This run uses the IHP SG13G2 PDK with a modified .lib file. The gates' delay, capacitance and power values were changed, so the results differ from those of the original IHP SG13G2. The other PDK files (.lef, .gds, wire RC) are unchanged.

<file path="src/rtl/bus_copy_engine.sv">
// bus_copy_engine: word-by-word memory copy over a single valid/ready bus.
// Each word is read from the source, held in a one-word buffer, then written
// to the destination. The bus is idled for at least one cycle between
// transfers, and completion is reported by a done pulse and a sticky irq.
module bus_copy_engine #(
  parameter int LENGTH_WIDTH = 16
) (
  input  logic                    clk_i,
  input  logic                    rst_ni,
  input  logic                    start_i,
  input  logic [31:0]             src_address_i,
  input  logic [31:0]             dst_address_i,
  input  logic [LENGTH_WIDTH-1:0] length_i,
  output logic                    busy_o,
  output logic                    done_o,
  output logic                    irq_o,
  input  logic                    irq_ack_i,
  output logic                    valid_o,
  output logic [31:0]             address_o,
  output logic [3:0]              wstrobe_o,
  output logic [31:0]             wdata_o,
  input  logic [31:0]             rdata_i,
  input  logic                    ready_i
);

  typedef enum logic [2:0] {
    S_IDLE  = 3'd0,
    S_READ  = 3'd1,
    S_GAP   = 3'd2,
    S_WRITE = 3'd3,
    S_NEXT  = 3'd4
  } state_e;

  // Byte addresses are used as word addresses: the two low bits are dropped.
  function automatic logic [31:0] word_align(input logic [31:0] addr);
    return addr & 32'hFFFF_FFFC;
  endfunction

  state_e                  state_q,     state_d;
  logic [31:0]             src_q,       src_d;
  logic [31:0]             dst_q,       dst_d;
  logic [LENGTH_WIDTH-1:0] remaining_q, remaining_d;
  logic [31:0]             buf_q,       buf_d;
  logic                    valid_q,     valid_d;
  logic [31:0]             address_q,   address_d;
  logic [3:0]              wstrobe_q,   wstrobe_d;
  logic [31:0]             wdata_q,     wdata_d;
  logic                    busy_q,      busy_d;
  logic                    done_q,      done_d;
  logic                    irq_q,       irq_d;
  logic                    irq_set;
  logic                    bus_xfer;

  // A transfer only completes while we are actually requesting; a stray
  // ready with valid low is ignored.
  assign bus_xfer = valid_q & ready_i;

  // Next-state and next-output computation for the copy sequencer.
  always_comb begin
    state_d     = state_q;
    src_d       = src_q;
    dst_d       = dst_q;
    remaining_d = remaining_q;
    buf_d       = buf_q;
    valid_d     = valid_q;
    address_d   = address_q;
    wstrobe_d   = wstrobe_q;
    wdata_d     = wdata_q;
    done_d      = 1'b0;
    irq_set     = 1'b0;

    case (state_q)
      S_IDLE: begin
        if (start_i) begin
          if (length_i != '0) begin
            src_d       = word_align(src_address_i);
            dst_d       = word_align(dst_address_i);
            remaining_d = length_i;
            state_d     = S_READ;
            valid_d     = 1'b1;
            wstrobe_d   = 4'h0;
            address_d   = word_align(src_address_i);
          end else begin
            // Empty copy: report completion without touching the bus.
            done_d  = 1'b1;
            irq_set = 1'b1;
          end
        end else begin
          state_d = S_IDLE;
        end
      end

      S_READ: begin
        if (bus_xfer) begin
          buf_d   = rdata_i;
          valid_d = 1'b0;
          state_d = S_GAP;
        end else begin
          state_d = S_READ;
        end
      end

      S_GAP: begin
        state_d   = S_WRITE;
        valid_d   = 1'b1;
        wstrobe_d = 4'hF;
        address_d = dst_q;
        wdata_d   = buf_q;
      end

      S_WRITE: begin
        if (bus_xfer) begin
          remaining_d = remaining_q - LENGTH_WIDTH'(1);
          valid_d     = 1'b0;
          wstrobe_d   = 4'h0;
          if (remaining_q <= LENGTH_WIDTH'(1)) begin
            state_d = S_IDLE;
            done_d  = 1'b1;
            irq_set = 1'b1;
          end else begin
            state_d = S_NEXT;
          end
        end else begin
          state_d = S_WRITE;
        end
      end

      S_NEXT: begin
        // 32-bit addition wraps naturally at the top of the address space.
        src_d     = src_q + 32'd4;
        dst_d     = dst_q + 32'd4;
        state_d   = S_READ;
        valid_d   = 1'b1;
        wstrobe_d = 4'h0;
        address_d = src_q + 32'd4;
      end

      default: begin
        state_d   = S_IDLE;
        valid_d   = 1'b0;
        wstrobe_d = 4'h0;
      end
    endcase

    // Completion has priority over an acknowledge in the same cycle.
    irq_d  = irq_set ? 1'b1 : (irq_ack_i ? 1'b0 : irq_q);
    busy_d = (state_d != S_IDLE);
  end

  // State and registered outputs; reset clears everything asynchronously.
  always_ff @(posedge clk_i or negedge rst_ni) begin
    if (!rst_ni) begin
      state_q     <= S_IDLE;
      src_q       <= 32'h0;
      dst_q       <= 32'h0;
      remaining_q <= '0;
      buf_q       <= 32'h0;
      valid_q     <= 1'b0;
      address_q   <= 32'h0;
      wstrobe_q   <= 4'h0;
      wdata_q     <= 32'h0;
      busy_q      <= 1'b0;
      done_q      <= 1'b0;
      irq_q       <= 1'b0;
    end else begin
      state_q     <= state_d;
      src_q       <= src_d;
      dst_q       <= dst_d;
      remaining_q <= remaining_d;
      buf_q       <= buf_d;
      valid_q     <= valid_d;
      address_q   <= address_d;
      wstrobe_q   <= wstrobe_d;
      wdata_q     <= wdata_d;
      busy_q      <= busy_d;
      done_q      <= done_d;
      irq_q       <= irq_d;
    end
  end

  assign busy_o    = busy_q;
  assign done_o    = done_q;
  assign irq_o     = irq_q;
  assign valid_o   = valid_q;
  assign address_o = address_q;
  assign wstrobe_o = wstrobe_q;
  assign wdata_o   = wdata_q;

endmodule

</file>
<file path="config.mk">
export PLATFORM = ihp-sg13g2
export DESIGN_NAME = bus_copy_engine
export DESIGN_NICKNAME = d
export VERILOG_FILES = /design/src/rtl/bus_copy_engine.sv
export SDC_FILE = /design/constraint.sdc
export NUM_CORES = 1
export LEC_CHECK = 0
export CAP_MARGIN = 10
export CORE_ASPECT_RATIO = 1.4
export CORE_MARGIN = 22
export CORE_UTILIZATION = 52
export DETAILED_ROUTE_END_ITERATION = 12
export DONT_BUFFER_PORTS = 1
export LIB_FILES = /design/modified/sg13g2_stdcell_typ_1p20V_25C.lib
export PLACE_DENSITY = 0.7
export SETUP_SLACK_MARGIN = 0.1
export SYNTH_ARGS = -nofsm -noshare
export SYNTH_HDL_FRONTEND = slang
export SYNTH_SLANG_ARGS = --single-unit
</file>
<file path="constraint.sdc">
create_clock -name clk_i -period 4.5 [get_ports clk_i]
set_input_delay 0.225 -clock clk_i [delete_from_list [all_inputs] [get_ports clk_i]]
set_output_delay 0.225 -clock clk_i [all_outputs]
set_load 0.01 [all_outputs]
</file>
<file path="ihp-sg13g2_excerpts/config.mk">
# From ihp-sg13g2/config.mk (excerpt)
# A value set with ?= is a default, which the design's own settings replace.
export DONT_USE_CELLS += \
sg13g2_lgcp_1 \
sg13g2_sighold \
sg13g2_slgcp_1 \
sg13g2_dfrbp_2
export IO_PLACER_V ?= Metal2
export IO_PLACER_H ?= Metal3
export MIN_ROUTING_LAYER    ?= Metal2
export MAX_ROUTING_LAYER    ?= Metal5
</file>
<file path="ihp-sg13g2_excerpts/tech.lef">
# From ihp-sg13g2/lef/sg13g2_tech.lef (excerpt)
LAYER Metal1
  TYPE ROUTING ;
  DIRECTION HORIZONTAL ;
  PITCH 0.42 ;
  WIDTH 0.16 ;
END Metal1
LAYER Metal2
  TYPE ROUTING ;
  DIRECTION VERTICAL ;
  PITCH 0.48 ;
  WIDTH 0.20 ;
END Metal2
LAYER Metal3
  TYPE ROUTING ;
  DIRECTION HORIZONTAL ;
  PITCH 0.42 ;
  WIDTH 0.20 ;
END Metal3
LAYER Metal4
  TYPE ROUTING ;
  DIRECTION VERTICAL ;
  PITCH 0.48 ;
  WIDTH 0.20 ;
END Metal4
LAYER Metal5
  TYPE ROUTING ;
  DIRECTION HORIZONTAL ;
  PITCH 0.42 ;
  WIDTH 0.20 ;
END Metal5
# From ihp-sg13g2/lef/sg13g2_stdcell.lef (excerpt)
SITE CoreSite
  CLASS CORE ;
  SIZE 0.48 BY 3.78 ;
END CoreSite
</file>
<file path="ihp-sg13g2_excerpts/setRC.tcl">
# From ihp-sg13g2/setRC.tcl (excerpt)
# kohm/um and pF/um, for estimates until the routed wires are extracted.
set_layer_rc -layer Metal2 -resistance 2.53519E-03 -capacitance 1.69121E-04
set_layer_rc -layer Metal3 -resistance 1.54329E-03 -capacitance 1.82832E-04
set_layer_rc -layer Metal4 -resistance 6.31424E-04 -capacitance 1.66454E-04
set_layer_rc -layer Metal5 -resistance 6.84051E-04 -capacitance 8.57431E-05
set_wire_rc -signal -resistance 2.07259E-03 -capacitance 1.73072E-04
set_wire_rc -clock -resistance 2.48603E-03 -capacitance 1.44812E-04
</file>
<file path="ihp-sg13g2_excerpts/modified/cells.lib">
/* modified .lib: these are not the original PDK's values */
/* An excerpt, not the whole library; the values are the modified ones that the flow read. Cells:
   for some kinds of gate, the type with the most total area after synthesis of run 1. Some cells of
   the worst setup path after synthesis of run 1 are included. Delay tables are given for some arcs
   of that path, cut to the rows and columns near its slews and loads. Of an arc's conditions, only
   those that set its delay on the path are kept. Further tables are examples, with their first few
   index points only. Other cells, attributes and tables are omitted. */
/* /design/modified/sg13g2_stdcell_typ_1p20V_25C.lib (modified) */
library (sg13g2_stdcell_typ_1p20V_25C) {
  delay_model : table_lookup;
  capacitive_load_unit (1,pf);
  leakage_power_unit : "1pW";
  time_unit : "1ns";
  voltage_unit : "1V";
  nom_voltage : 1.2;
  power_lut_template (POWER_7x7ds1) {
    variable_1 : input_transition_time;
    variable_2 : total_output_net_capacitance;
  }
  lu_table_template (TIMING_DELAY_7x7ds1) {
    variable_1 : input_net_transition;
    variable_2 : total_output_net_capacitance;
  }
  power_lut_template (passive_POWER_7x1ds1) {
    variable_1 : input_transition_time;
  }
  cell (sg13g2_a221oi_1) {
    area : 14.5152;
    cell_leakage_power : 205.213;
    pin (Y) {
      direction : "output";
      function : "!((A1*A2)+(B1*B2)+C1)";
      timing () {
        related_pin : "A1";
        timing_sense : negative_unate;
        timing_type : combinational;
        cell_rise (TIMING_DELAY_7x7ds1) {
          index_1 ("0.0186, 0.0966, 0.174");
          index_2 ("0.001, 0.0234");
          values ( \
            "0.096111, 0.276615", \
            "0.121623, 0.30402", \
            "0.13933, 0.324678" \
          );
        }
      }
    }
    pin (A1) {
      direction : "input";
      capacitance : 0.00272923;
    }
    pin (A2) {
      direction : "input";
      capacitance : 0.00276227;
    }
    pin (B1) {
      direction : "input";
      capacitance : 0.00269057;
    }
    pin (B2) {
      direction : "input";
      capacitance : 0.00277894;
    }
    pin (C1) {
      direction : "input";
      capacitance : 0.00262743;
    }
  }
  cell (sg13g2_and4_1) {
    area : 14.5152;
    cell_leakage_power : 179.253;
    pin (X) {
      direction : "output";
      function : "(A*B*C*D)";
    }
    pin (A) {
      direction : "input";
      capacitance : 0.00284372;
    }
    pin (B) {
      direction : "input";
      capacitance : 0.00299495;
    }
    pin (C) {
      direction : "input";
      capacitance : 0.00298943;
    }
    pin (D) {
      direction : "input";
      capacitance : 0.00299898;
    }
  }
  cell (sg13g2_and4_2) {
    area : 16.3296;
    pin (X) {
      direction : "output";
      function : "(A*B*C*D)";
      timing () {
        related_pin : "D";
        timing_sense : positive_unate;
        timing_type : combinational;
        cell_rise (TIMING_DELAY_7x7ds1) {
          index_1 ("0.3294, 0.6408");
          index_2 ("0.001, 0.0468");
          values ( \
            "0.2857, 0.401738", \
            "0.346727, 0.468952" \
          );
        }
      }
    }
    pin (A) {
      direction : "input";
      capacitance : 0.0028484;
    }
    pin (B) {
      direction : "input";
      capacitance : 0.0029911;
    }
    pin (C) {
      direction : "input";
      capacitance : 0.00298847;
    }
    pin (D) {
      direction : "input";
      capacitance : 0.00299652;
    }
  }
  cell (sg13g2_buf_1) {
    area : 7.2576;
    cell_leakage_power : 236.078;
    pin (X) {
      direction : "output";
      function : "A";
    }
    pin (A) {
      direction : "input";
      capacitance : 0.00205968;
    }
  }
  cell (sg13g2_buf_16) {
    area : 45.36;
    pin (X) {
      direction : "output";
      function : "A";
      timing () {
        related_pin : "A";
        timing_sense : positive_unate;
        timing_type : combinational;
        cell_rise (TIMING_DELAY_7x7ds1) {
          index_1 ("0.0186, 0.0966");
          index_2 ("0.001, 0.3744");
          values ( \
            "0.0688426, 0.159829", \
            "0.11514, 0.207594" \
          );
        }
      }
    }
    pin (A) {
      direction : "input";
      capacitance : 0.0155154;
    }
  }
  cell (sg13g2_dfrbpq_1) {
    area : 48.9888;
    cell_leakage_power : 959.77;
    pin (Q) {
      direction : "output";
      function : "IQ";
      timing () {
        related_pin : "CLK";
        timing_sense : non_unate;
        timing_type : rising_edge;
        cell_rise (TIMING_DELAY_7x7ds1) {
          index_1 ("0.0186, 0.0966, 0.174");
          index_2 ("0.001, 0.0234");
          values ( \
            "0.168817, 0.23928", \
            "0.209394, 0.280478", \
            "0.237116, 0.30807" \
          );
        }
      }
    }
    pin (CLK) {
      direction : "input";
      capacitance : 0.00293586;
      internal_power () {
        rise_power (passive_POWER_7x1ds1) {
          index_1 ("0.0186, 0.0966");
          values ( \
            "0.0131457, 0.012686" \
          );
        }
      }
    }
    pin (D) {
      direction : "input";
      capacitance : 0.0015048;
    }
    pin (RESET_B) {
      direction : "input";
      capacitance : 0.00539186;
    }
    ff (IQ,IQN) {
      clear : "RESET_B'";
      clocked_on : "CLK";
      next_state : "D";
    }
  }
  cell (sg13g2_inv_1) {
    area : 5.4432;
    cell_leakage_power : 93.8748;
    pin (Y) {
      direction : "output";
      function : "!(A)";
      timing () {
        related_pin : "A";
        timing_sense : negative_unate;
        timing_type : combinational;
        cell_rise (TIMING_DELAY_7x7ds1) {
          index_1 ("0.0186, 0.0966");
          index_2 ("0.001, 0.0234, 0.039");
          values ( \
            "0.0302301, 0.124798, 0.188361", \
            "0.0585551, 0.187247, 0.253343" \
          );
        }
      }
    }
    pin (A) {
      direction : "input";
      capacitance : 0.00246601;
    }
  }
  cell (sg13g2_mux2_1) {
    area : 18.144;
    cell_leakage_power : 386.752;
    pin (X) {
      direction : "output";
      function : "(!S*A0)+(S*A1)";
      timing () {
        related_pin : "A1";
        timing_sense : positive_unate;
        timing_type : combinational;
        cell_rise (TIMING_DELAY_7x7ds1) {
          index_1 ("0.0186, 0.0966");
          index_2 ("0.001, 0.0234");
          values ( \
            "0.074717, 0.148654", \
            "0.107949, 0.183538" \
          );
        }
      }
      internal_power () {
        related_pin : "S";
        rise_power (POWER_7x7ds1) {
          index_1 ("0.0186, 0.0966");
          index_2 ("0.001, 0.0234, 0.039");
          values ( \
            "0.0109829, 0.0114434, 0.0114767", \
            "0.0108724, 0.0113095, 0.0113802" \
          );
        }
      }
    }
    pin (A0) {
      direction : "input";
      capacitance : 0.00314202;
    }
    pin (A1) {
      direction : "input";
      capacitance : 0.00325961;
    }
    pin (S) {
      direction : "input";
      capacitance : 0.00570685;
    }
  }
  cell (sg13g2_nand3_1) {
    area : 9.072;
    cell_leakage_power : 147.342;
    pin (Y) {
      direction : "output";
      function : "!(A*B*C)";
    }
    pin (A) {
      direction : "input";
      capacitance : 0.0024478;
    }
    pin (B) {
      direction : "input";
      capacitance : 0.00255807;
    }
    pin (C) {
      direction : "input";
      capacitance : 0.00253229;
    }
  }
  cell (sg13g2_nand4_1) {
    area : 10.8864;
    pin (Y) {
      direction : "output";
      function : "!(A*B*C*D)";
      timing () {
        related_pin : "B";
        timing_sense : negative_unate;
        timing_type : combinational;
        cell_fall (TIMING_DELAY_7x7ds1) {
          index_1 ("0.0186, 0.0966");
          index_2 ("0.001, 0.0234");
          values ( \
            "0.0747844, 0.261658", \
            "0.10196, 0.295286" \
          );
        }
      }
    }
    pin (A) {
      direction : "input";
      capacitance : 0.00244038;
    }
    pin (B) {
      direction : "input";
      capacitance : 0.00255879;
    }
    pin (C) {
      direction : "input";
      capacitance : 0.00257471;
    }
    pin (D) {
      direction : "input";
      capacitance : 0.00254944;
    }
  }
  cell (sg13g2_nor2_1) {
    area : 7.2576;
    cell_leakage_power : 100.337;
    pin (Y) {
      direction : "output";
      function : "!(A+B)";
    }
    pin (A) {
      direction : "input";
      capacitance : 0.00276702;
    }
    pin (B) {
      direction : "input";
      capacitance : 0.00265634;
    }
  }
  cell (sg13g2_nor4_2) {
    area : 21.7728;
    pin (Y) {
      direction : "output";
      function : "!(A+B+C+D)";
      timing () {
        related_pin : "B";
        timing_sense : negative_unate;
        timing_type : combinational;
        cell_rise (TIMING_DELAY_7x7ds1) {
          index_1 ("0.0966, 0.174");
          index_2 ("0.001, 0.0468");
          values ( \
            "0.171304, 0.53028", \
            "0.192769, 0.557885" \
          );
        }
      }
    }
    pin (A) {
      direction : "input";
      capacitance : 0.00524058;
    }
    pin (B) {
      direction : "input";
      capacitance : 0.00520262;
    }
    pin (C) {
      direction : "input";
      capacitance : 0.00516157;
    }
    pin (D) {
      direction : "input";
      capacitance : 0.00503591;
    }
  }
  cell (sg13g2_o21ai_1) {
    area : 9.072;
    cell_leakage_power : 264.678;
    pin (Y) {
      direction : "output";
      function : "!((A1+A2)*B1)";
      timing () {
        related_pin : "A1";
        timing_sense : negative_unate;
        timing_type : combinational;
        cell_rise (TIMING_DELAY_7x7ds1) {
          index_1 ("0.0186, 0.0966, 0.174");
          index_2 ("0.001, 0.0234, 0.039");
          values ( \
            "0.0581521, 0.194555, 0.287956", \
            "0.082953, 0.222748, 0.316395", \
            "0.0990791, 0.246876, 0.340865" \
          );
        }
      }
      internal_power () {
        related_pin : "B1";
        rise_power (POWER_7x7ds1) {
          index_1 ("0.0186, 0.0966");
          index_2 ("0.001, 0.0234, 0.039");
          values ( \
            "0.00281361, 0.00366683, 0.00365417", \
            "0.00255881, 0.0032747, 0.00333945" \
          );
        }
      }
    }
    pin (A1) {
      direction : "input";
      capacitance : 0.00401214;
    }
    pin (A2) {
      direction : "input";
      capacitance : 0.00397531;
    }
    pin (B1) {
      direction : "input";
      capacitance : 0.00381946;
    }
  }
  cell (sg13g2_or2_1) {
    area : 9.072;
    cell_leakage_power : 196.47;
    pin (X) {
      direction : "output";
      function : "(A+B)";
      timing () {
        related_pin : "A";
        timing_sense : positive_unate;
        timing_type : combinational;
        cell_rise (TIMING_DELAY_7x7ds1) {
          index_1 ("0.0186, 0.0966");
          index_2 ("0.001, 0.0234, 0.039");
          values ( \
            "0.0518574, 0.112554, 0.152512", \
            "0.086048, 0.147226, 0.187233" \
          );
        }
      }
    }
    pin (A) {
      direction : "input";
      capacitance : 0.00266625;
    }
    pin (B) {
      direction : "input";
      capacitance : 0.00248089;
    }
  }
  cell (sg13g2_xnor2_1) {
    area : 14.5152;
    cell_leakage_power : 317.47;
    pin (Y) {
      direction : "output";
      function : "!(A^B)";
      timing () {
        related_pin : "B";
        timing_sense : positive_unate;
        timing_type : combinational;
        when : "A";
        cell_rise (TIMING_DELAY_7x7ds1) {
          index_1 ("0.0186, 0.0966");
          index_2 ("0.001, 0.0234");
          values ( \
            "0.0810056, 0.160526", \
            "0.119394, 0.200708" \
          );
        }
      }
    }
    pin (A) {
      direction : "input";
      capacitance : 0.00556557;
    }
    pin (B) {
      direction : "input";
      capacitance : 0.00503743;
    }
  }
}
</file>
Results with the modified .lib:
## Word level (Yosys, flattened, before mapping)

Index checks and enable logic that the tools add are counted.

| word-level totals | value |
|---|---|
| output and inout port bits | 72 |
| flip-flop bits (word level) | 187 |
| bits of input ports | 117 |
| word-level logic and storage cells | 73 |

| cells by class | value |
|---|---|
| $lt $le $gt $ge | 1 |
| equality and inequality tests | 8 |
| reductions and logical operators | 15 |
| $add $sub $neg | 3 |
| muxes and demuxes | 32 |
| bitwise logic cells | 2 |

Operators with widths:

| operator | number |
|---|---|
| $mux 32 | 4 |
| $pmux 32 s2 | 2 |
| $pmux 32 s3 | 1 |
| $add 32x3->32 const B | 2 |
| $mux 16 | 3 |
| $pmux 16 s2 | 1 |
| $le 16x1->1 const B | 1 |
| $pmux 4 s4 | 1 |
| $reduce_bool 16->1 | 1 |
| $sub 16x1->16 const B | 1 |
| $pmux 3 s5 | 1 |
| $mux 3 | 4 |
| $mux 4 | 3 |
| $mux 1 | 9 |
| $reduce_and 3->1 | 3 |
| $reduce_and 4->1 | 2 |
| $eq 3x2->1 const B | 2 |
| $ne 2x2->1 const B | 3 |
| $reduce_bool 2->1 | 3 |
| $reduce_bool 3->1 | 2 |
| $reduce_or 2->1 | 2 |
| $eq 3x1->1 const B | 1 |
| $eq 3x3->1 const B | 1 |
| $logic_not 3->1 | 1 |
| other kinds (7) | 7 |

## Logic depth before layout (Yosys ltp)

Gate-level depths: netlist of run 1.

| depth | value |
|---|---|
| word-level depth | 5 |
| gate-level depth with buffers | 9 |
| mapped depth without buffers | 5 |

## Worst setup path before layout of run 1

No wires, ideal clock.

| timing | value |
|---|---|
| kind | register to register |
| from | register src_q[10] |
| to | register address_q[20] (netlist: address_o[20]) |
| path buffers | 1 |
| path slack | 2973 ps |
| arrival | 1399 ps |
| cell stages (with the launch flop) | 7 |
| required time | 4372 ps |
| cell sequence | dfrbpq_1 buf_16 nand4_1 nor4_2 and4_2 xnor2_1 mux2_1 |

| on the way | value |
|---|---|
| longest elaborated chain between the ends | 2 |

Ends and longest elaborated chain:

| element | RTL line | source |
|---|---|---|
| from (decl) | 40 | `logic [31:0] src_q, src_d;` |
| from (signal assigned) | 167 | `src_q <= src_d;` |
| $add 32x3->32 | 135 | `address_d = src_q + 32'd4;` |
| $pmux 32 s3 | 72 | `case (state_q)` |
| to (signal assigned) | 172 | `address_q <= address_d;` |
| to (decl) | 45 | `logic [31:0] address_q, address_d;` |

No other way between the ends.
A chain may end at the register's enable or synchronous reset.

## Worst setup path in the final report of run 1

| timing | value |
|---|---|
| from | input port length_i[7] |
| to | register dst_q[3] |

| on the way | value |
|---|---|
| longest elaborated chain between the ends | 3 |

Ends and longest elaborated chain:

| element | RTL line | source |
|---|---|---|
| from (decl) | 13 | `input logic [LENGTH_WIDTH-1:0] length_i,` |
| $reduce_bool 16->1 | 75 | `if (length_i != '0) begin` |
| $ne 2x2->1 (no line) | -- |  |
| $reduce_and 3->1 (no line) | -- |  |
| to (signal assigned) | 168 | `dst_q <= dst_d;` |
| to (decl) | 41 | `logic [31:0] dst_q, dst_d;` |

No other way between the ends.

## The excerpt's cells in the synthesized netlist of run 1

Instances and area:

| library cell | number | total area (sq um) |
|---|---|---|
| dfrbpq_1 | 179 | 8769.0 |
| mux2_1 | 83 | 1506.0 |
| o21ai_1 | 107 | 970.7 |
| a221oi_1 | 47 | 682.2 |
| nor2_1 | 83 | 602.4 |
| buf_1 | 76 | 551.6 |
| inv_1 | 84 | 457.2 |
| nand3_1 | 39 | 353.8 |
| nand4_1 | 26 | 283.0 |
| xnor2_1 | 14 | 203.2 |
| and4_1 | 13 | 188.7 |
| or2_1 | 12 | 108.9 |
| buf_16 | 2 | 90.7 |
| nor4_2 | 3 | 65.3 |
| and4_2 | 1 | 16.3 |
| types not in the excerpt (20) | 371 | 3719.3 |
| total | 1140 | 18568.3 |

## Cell delays on the worst setup path before layout of run 1

No wires, ideal clock.

| launch | value |
|---|---|
| kind | register to register |
| clock arrival at the launching flip-flop | 0.0000 ns |

Arcs:

| library cell | timing arc | transitions | input slew (ns) | fanout | load (pF) | arc delay (ns) | output arrival (ns) |
|---|---|---|---|---|---|---|---|
| dfrbpq_1 | CLK -> Q | rise -> rise | 0.0000 | 1 | 0.0158 | 0.2055 | 0.2055 |
| buf_16 | A -> X | rise -> rise | 0.0798 | 7 | 0.0223 | 0.1104 | 0.3159 |
| nand4_1 | B -> Y | rise -> fall | 0.0276 | 3 | 0.0107 | 0.1593 | 0.4752 |
| nor4_2 | B -> Y | fall -> rise | 0.1614 | 8 | 0.0257 | 0.3859 | 0.8611 |
| and4_2 | D -> X | rise -> rise | 0.3600 | 3 | 0.0121 | 0.3200 | 1.1811 |
| xnor2_1 | B -> Y | rise -> rise | 0.0720 | 1 | 0.0033 | 0.1156 | 1.2967 |
| mux2_1 | A1 -> X | rise -> rise | 0.0786 | 1 | 0.0015 | 0.1020 | 1.3986 |

| end of the path | value |
|---|---|
| arrival | 1.3986 ns |
| required time | 4.3719 ns |
| path slack | 2.9733 ns |

Results with the modified .lib:
==> flow_summary.json, run 1 <==
{
  "outcome": "finished with violations",
  "violations": "negative hold slack, max-fanout violations",
  "area_growth_pct": 16.1,
  "num_rows": 58,
  "synthMuxAreaShare": 0.0811,
  "ctsResizeCount": 0,
  "synth_simple_gate_area_frac": 0.176,
  "dr.first_iter.drc_count": 788,
  "grt_max_degree": 170,
  "yosysSeqAreaShare": 0.472,
  "tns_ns": 0,
  "wire_per_inst_um": 35.6,
  "rsz0062_at_grt": "no",
  "yosys-top-cells-area": "dfrbpq_1 47%, mux2_1 8.1%, o21ai_1 5.2%, a221oi_1 3.7%, a21oi_1 3.3%",
  "drv_cap": 0,
  "syn-cell-area_um2": 18600,
  "syn_inst": 1140,
  "port_buffers": 0,
  "reg2reg_to": "dst_q[3]",
  "min_period_over_period": 0.582,
  "post_cts.repair.setup_buffers": 0,
  "yosysWarnings": 1,
  "num_vias": 9422,
  "nWellTaps": 0,
  "combPwrFrac": 0.244,
  "power_leakage_nw": 1240,
  "p_per_area_nw_per_um2": 377,
  "vias_per_cell": 7.38,
  "cts_tree": "built",
  "tightest_slew_ns": 0.605,
  "vdd.ir_drop.worst_uv": 6100,
  "io-pin-count": 189,
  "syn_nets": 1257,
  "antenna_found_initial": 0,
  "cts-root-buf": "buf_8",
  "clkPwrFrac": 0.224,
  "grt_pass1_vias": 9263,
  "rrSetupSlack_ns": 1.88,
  "synth_compound_area_frac": 0.168,
  "slew_headroom": 0.759,
  "wl_um": 45400,
  "finalHoldViolCount": 100,
  "final_common_cell": "dfrbpq_1",
  "num_antenna_cells": 0,
  "fmax_mhz": 382,
  "setup_violations": 0,
  "synth-xor-area-share": 0.0164,
  "layout-drive-gt1-share": 0.0564,
  "syn_area_per_cell_um2": 16.3,
  "routabilityCongestion": 0.567,
  "htreeDepth": 5,
  "clkSlewWorstSetupHoldPaths_ns": 0.04,
  "yosysTopAreaCellShare": 0.472,
  "yosysTopAreaCell": "dfrbpq_1",
  "r2r-start": "state_q[1]",
  "cp-end-kind": "flop",
  "grtUsageTotal": 0.109,
  "dr.pass1.iters": 5,
  "numCtsBuffers": 49,
  "cp_data_arrival_time_ns": 2.95,
  "clock_path_buffers": 3,
  "cts_hold_buf": 110,
  "startpoint": "length_i[7]",
  "ys_ff_latch": 179,
  "grt_pass1_wl_um": 68400,
  "start_kind": "input port",
  "fin_hold_ws_ns": -0.0910,
  "clock_sinks": 179,
  "die_x_um": 204,
  "start_util": 0.532,
  "p_int_mw": 6.17,
  "path_max_fanout": 8,
  "core_um2": 34900,
  "dieArea_um2": 54500,
  "ant_nets": 0,
  "place_hpwl_um": 32100,
  "synthFlopType": "dfrbpq_1",
  "nNetsFinal": 1382,
  "overflow": 0,
  "synth_cell_types": 35,
  "p_sw_mw": 1.96,
  "synth_comb_area_leader": "simple AND/OR/NAND/NOR gates",
  "switching_share": 0.241,
  "dieHeight_um": 268,
  "cp.required_ns": 4.83,
  "n_fill_cell": 1717,
  "clk_latency_ns": 0.46,
  "skew_ns": 0.0127,
  "layout_common_cells": "179 x dfrbpq_1, 111 x dlygate4sd3_1, 107 x o21ai_1",
  "worstHoldPathType": "input port to asynchronous set/reset pin",
  "period_needed_ns": 2.62,
  "drv_fanout": 1,
  "remaining_drc_errors": 0,
  "seqPwrFrac": 0.531,
  "slew_violations": 0,
  "worstRegToRegCells": 8,
  "worst-setup-path-type": "input port to flop"
}
==> logic make-up after synthesis <==
group / count (synthesis)
AOI/OAI and AO/OA: 296
xor gates and xnor gates: 21
buffers and inverters: 208
DFF: 179
muxes: 83
and+or+nand+nor: 353
==> per-stage QoR <==
| stage | cells | setup WS [ns] | power [mW] | cell area [µm²] | util |
|---|---|---|---|---|---|
| after CTS | 1274 | 2.01 | 8.11 | 21500 | 0.617 |
| after global placement | 1102 | 2.12 | 6.16 | 18100 | 0.517 |
| after global routing | 1276 | 1.71 | 8.48 | 21600 | 0.617 |
| after detailed placement | 1102 | 2.04 | 6.21 | 18100 | 0.517 |
| after floorplan | 1140 | 2.97 | 5.84 | 18600 | - |
| final | 1276 | 1.88 | 8.14 | 21600 | 0.617 |
==> synthesized netlist by cell type, drive strengths merged (21+ instances only) <==
library cell and n:
o21ai 107, a21oi 67, nor2 87, mux2 83, a21o 21, inv 85, a221oi 47, dfrbpq 179
a22oi 54, nand4 26, nor4 34, buf 123, nor3 44, nand3 39, nand2 47
==> per-layer routing <==
layer,wire length (µm),part of all wire,GRT usage
Metal2,22100,0.49,0.276
Metal3,19800,0.44,0.166
Metal4,3370,0.074,0.00763
Metal5,97,0.0021,0
==> worst max-delay path by stage <==
stage,depth (start not counted),endpoint
2_1_floorplan,6,address_o[20]
3_3_place_gp,7,src_q[19]
3_5_place_dp,7,dst_q[31]
4_1_cts,8,dst_q[4]
5_1_grt,8,dst_q[3]
6_report,8,dst_q[3]
==> area by class of cell <==
type,instances,area (µm²),share of cell area
clock buffers,62,1690,0.0785
repair buffers,197,2440,0.113
multi-input cells,753,8200,0.380
inverters,85,464,0.0215
flip-flops and latches,179,8770,0.407
==> power groups by stage <==
stage / logic, mW / registers [mW] / clock network [mW]
after CTS: 1.96 / 4.33 / 1.83
after global placement: 1.83 / 4.33 / 0
final: 1.99 / 4.32 / 1.82
after detailed placement: 1.86 / 4.35 / 0
after global routing: 2.17 / 4.40 / 1.91
after floorplan: 1.78 / 4.07 / 0
==> state kept, by name (all words and copies together), names as in the netlist <==
signal,count
address_o,31
buf_q,32
busy_o,1
done_o,1
dst_q,30
irq_o,1
remaining_q,16
src_q,30
state_q,3
valid_o,1
wdata_o,32
wstrobe_o,1
==> critical path, stage by stage <==
cell,delay (ns)
nor4_1,0.36
nand4_1,0.58
nand2_1,0.47
buf_1,0.31
buf_1,0.32
o21ai_1,0.11
dlygate4sd3_1,0.50
a21oi_1,0.07
(Power assumes the default switching activity.)
==> inputs of run 2 (changes only) <==
- PLACE_DENSITY: 0.7 -> 0.72
- clock period: 4.5 -> 2.2 ns (I/O delays scaled with it)
Results with the modified .lib:
==> run 2 against run 1 <==
Compared with the run above: the flow still finishes with violations (negative hold slack, max-fanout violations); critical path depth up 1; sequential power up 110%; total power up 110%; cell count up 3.3%; utilization up 1.6 points; register-to-register slack worse by 1.7 ns; via count up 0.94%; critical endpoint is now dst_q[26]; global-route usage about the same; count of clock-buffer cells in the layout unchanged.
==> flow_summary.json, run 2 (synthesized netlist as in run 1, its figures left out) <==
{
  "outcome": "finished with violations",
  "violations": "negative hold slack, max-fanout violations",
  "slew_violations": 0,
  "cp.required_ns": 2.55,
  "routabilityCongestion": 0.573,
  "dr.pass1.iters": 5,
  "grt_pass1_wl_um": 68900,
  "start_kind": "flop",
  "p_total_mw": 16.9,
  "fin_hold_ws_ns": -0.182,
  "r2r-start": "state_q[2]",
  "tns_ns": 0,
  "place_hpwl_um": 32700,
  "io-pin-count": 189,
  "use_metal3": 0.167,
  "nWellTaps": 0,
  "dr.first_iter.drc_count": 671,
  "htreeDepth": 5,
  "min_period_over_period": 0.926,
  "final_area_um2": 22100,
  "cp_data_arrival_time_ns": 2.38,
  "worst-setup-path-type": "flop to flop",
  "place_ws_ns": 0.356,
  "remaining_drc_errors": 0,
  "metal4_usage": 0.00899,
  "skew_ns": 0.0164,
  "rsz0062_at_grt": "yes",
  "path_max_fanout": 8,
  "cts_tree": "built",
  "post_dp_cell_area_um2": 18400,
  "worstRegToRegCells": 9,
  "overflow": 0,
  "vdd.ir_drop.worst_uv": 13600,
  "slew_headroom": 0.764,
  "tightest_slew_ns": 0.592,
  "dieArea_um2": 54500,
  "use_metal2": 0.273,
  "drv_fanout": 2,
  "ant_nets": 0,
  "vias_per_cell": 7.22,
  "area_growth_pct": 19.1,
  "p_per_area_nw_per_um2": 764,
  "nNetsFinal": 1424,
  "rrSetupSlack_ns": 0.16,
  "setup_violations": 0,
  "die_x_um": 204,
  "numCtsBuffers": 49,
  "clkSlewWorstSetupHoldPaths_ns": 0.04,
  "clk_latency_ns": 0.47,
  "finalHoldViolCount": 118,
  "layout_common_cells": "179 x dfrbpq_1, 120 x dlygate4sd3_1, 107 x o21ai_1",
  "fmax_mhz": 491,
  "drv_cap": 0,
  "grtUsageTotal": 0.109,
  "antenna_found_initial": 0,
  "start_util": 0.532,
  "dieHeight_um": 268,
  "clock_sinks": 179,
  "busiest_layer": "Metal2",
  "cp-end-kind": "flop",
  "layout-drive-gt1-share": 0.0751,
  "period_needed_ns": 2.04,
  "power_leakage_nw": 1230,
  "post_cts.repair.setup_buffers": 0,
  "clock_path_buffers": 3,
  "wl_um": 45700,
  "num_vias": 9511,
  "grt_pass1_vias": 9408,
  "cts-root-buf": "buf_8",
  "num_antenna_cells": 0,
  "fin_ws_ns": 0.164,
  "port_buffers": 0,
  "final_common_cell": "dfrbpq_1",
  "reg2reg_to": "dst_q[26]",
  "grt_max_degree": 180,
  "num_rows": 58,
  "core_um2": 34900,
  "worstHoldPathType": "input port to asynchronous set/reset pin",
  "wire_per_inst_um": 34.7
}
## run 2: routing by layer
metal   vias to the layer above  wire (µm)
Metal5                        -         32
Metal4                        9       3230
Metal3                      435      20100
Metal2                     4496      22300
Metal1                     4571          -
## run 2: repair_timing
item,CTS,global route
endpoints found under the hold margin,216,58
hold buffers,119,2
setup endpoints to repair,0,4
gates resized for setup,0,2
## run 2: cell type report
cell class                 instances  area, µm²
fill                            1675      12800
timing repair buffer             239       2980
multi-input combinational        753       8200
inverter                          85        464
sequential                       179       8770
clock buffer                      62       1690
## run 2: critical path, stage by stage (launching register included)
cell	delay, ns
dfrbpq_1	0.29
buf_2	0.20
buf_1	0.15
buf_1	0.22
buf_2	0.21
nor2_1	0.08
o21ai_1	0.08
nand3_1	0.10
dlygate4sd3_1	0.51
a21o_1	0.10
## run 2: how the worst max path moves through the flow
stage | from | to | slack [ns]
2_1_floorplan | src_q[10] | address_o[20] | 0.67
3_3_place_gp | length_i[15] | address_o[30] | 0.38
3_5_place_dp | length_i[15] | address_o[30] | 0.36
4_1_cts | state_q[2] | dst_q[26] | 0.19
5_1_grt | state_q[2] | dst_q[26] | 0.09
6_report | state_q[2] | dst_q[26] | 0.16
## run 2: through the flow
stage,hold slack [ns],std cells,utilization
detailed placement,0.198,1135,0.527
global placement,0.195,1135,0.527
floorplan,0.189,1140,-
finish,-0.182,1318,0.633
CTS,-0.136,1316,0.631
global route,0.0536,1318,0.633
## run 2: power by group
group	switching [mW]	internal (mW)	total, mW
sequential	1.11	7.74	8.86
combinational	1.92	2.39	4.31
clock	1.08	2.66	3.74
total	4.11	12.8	16.9
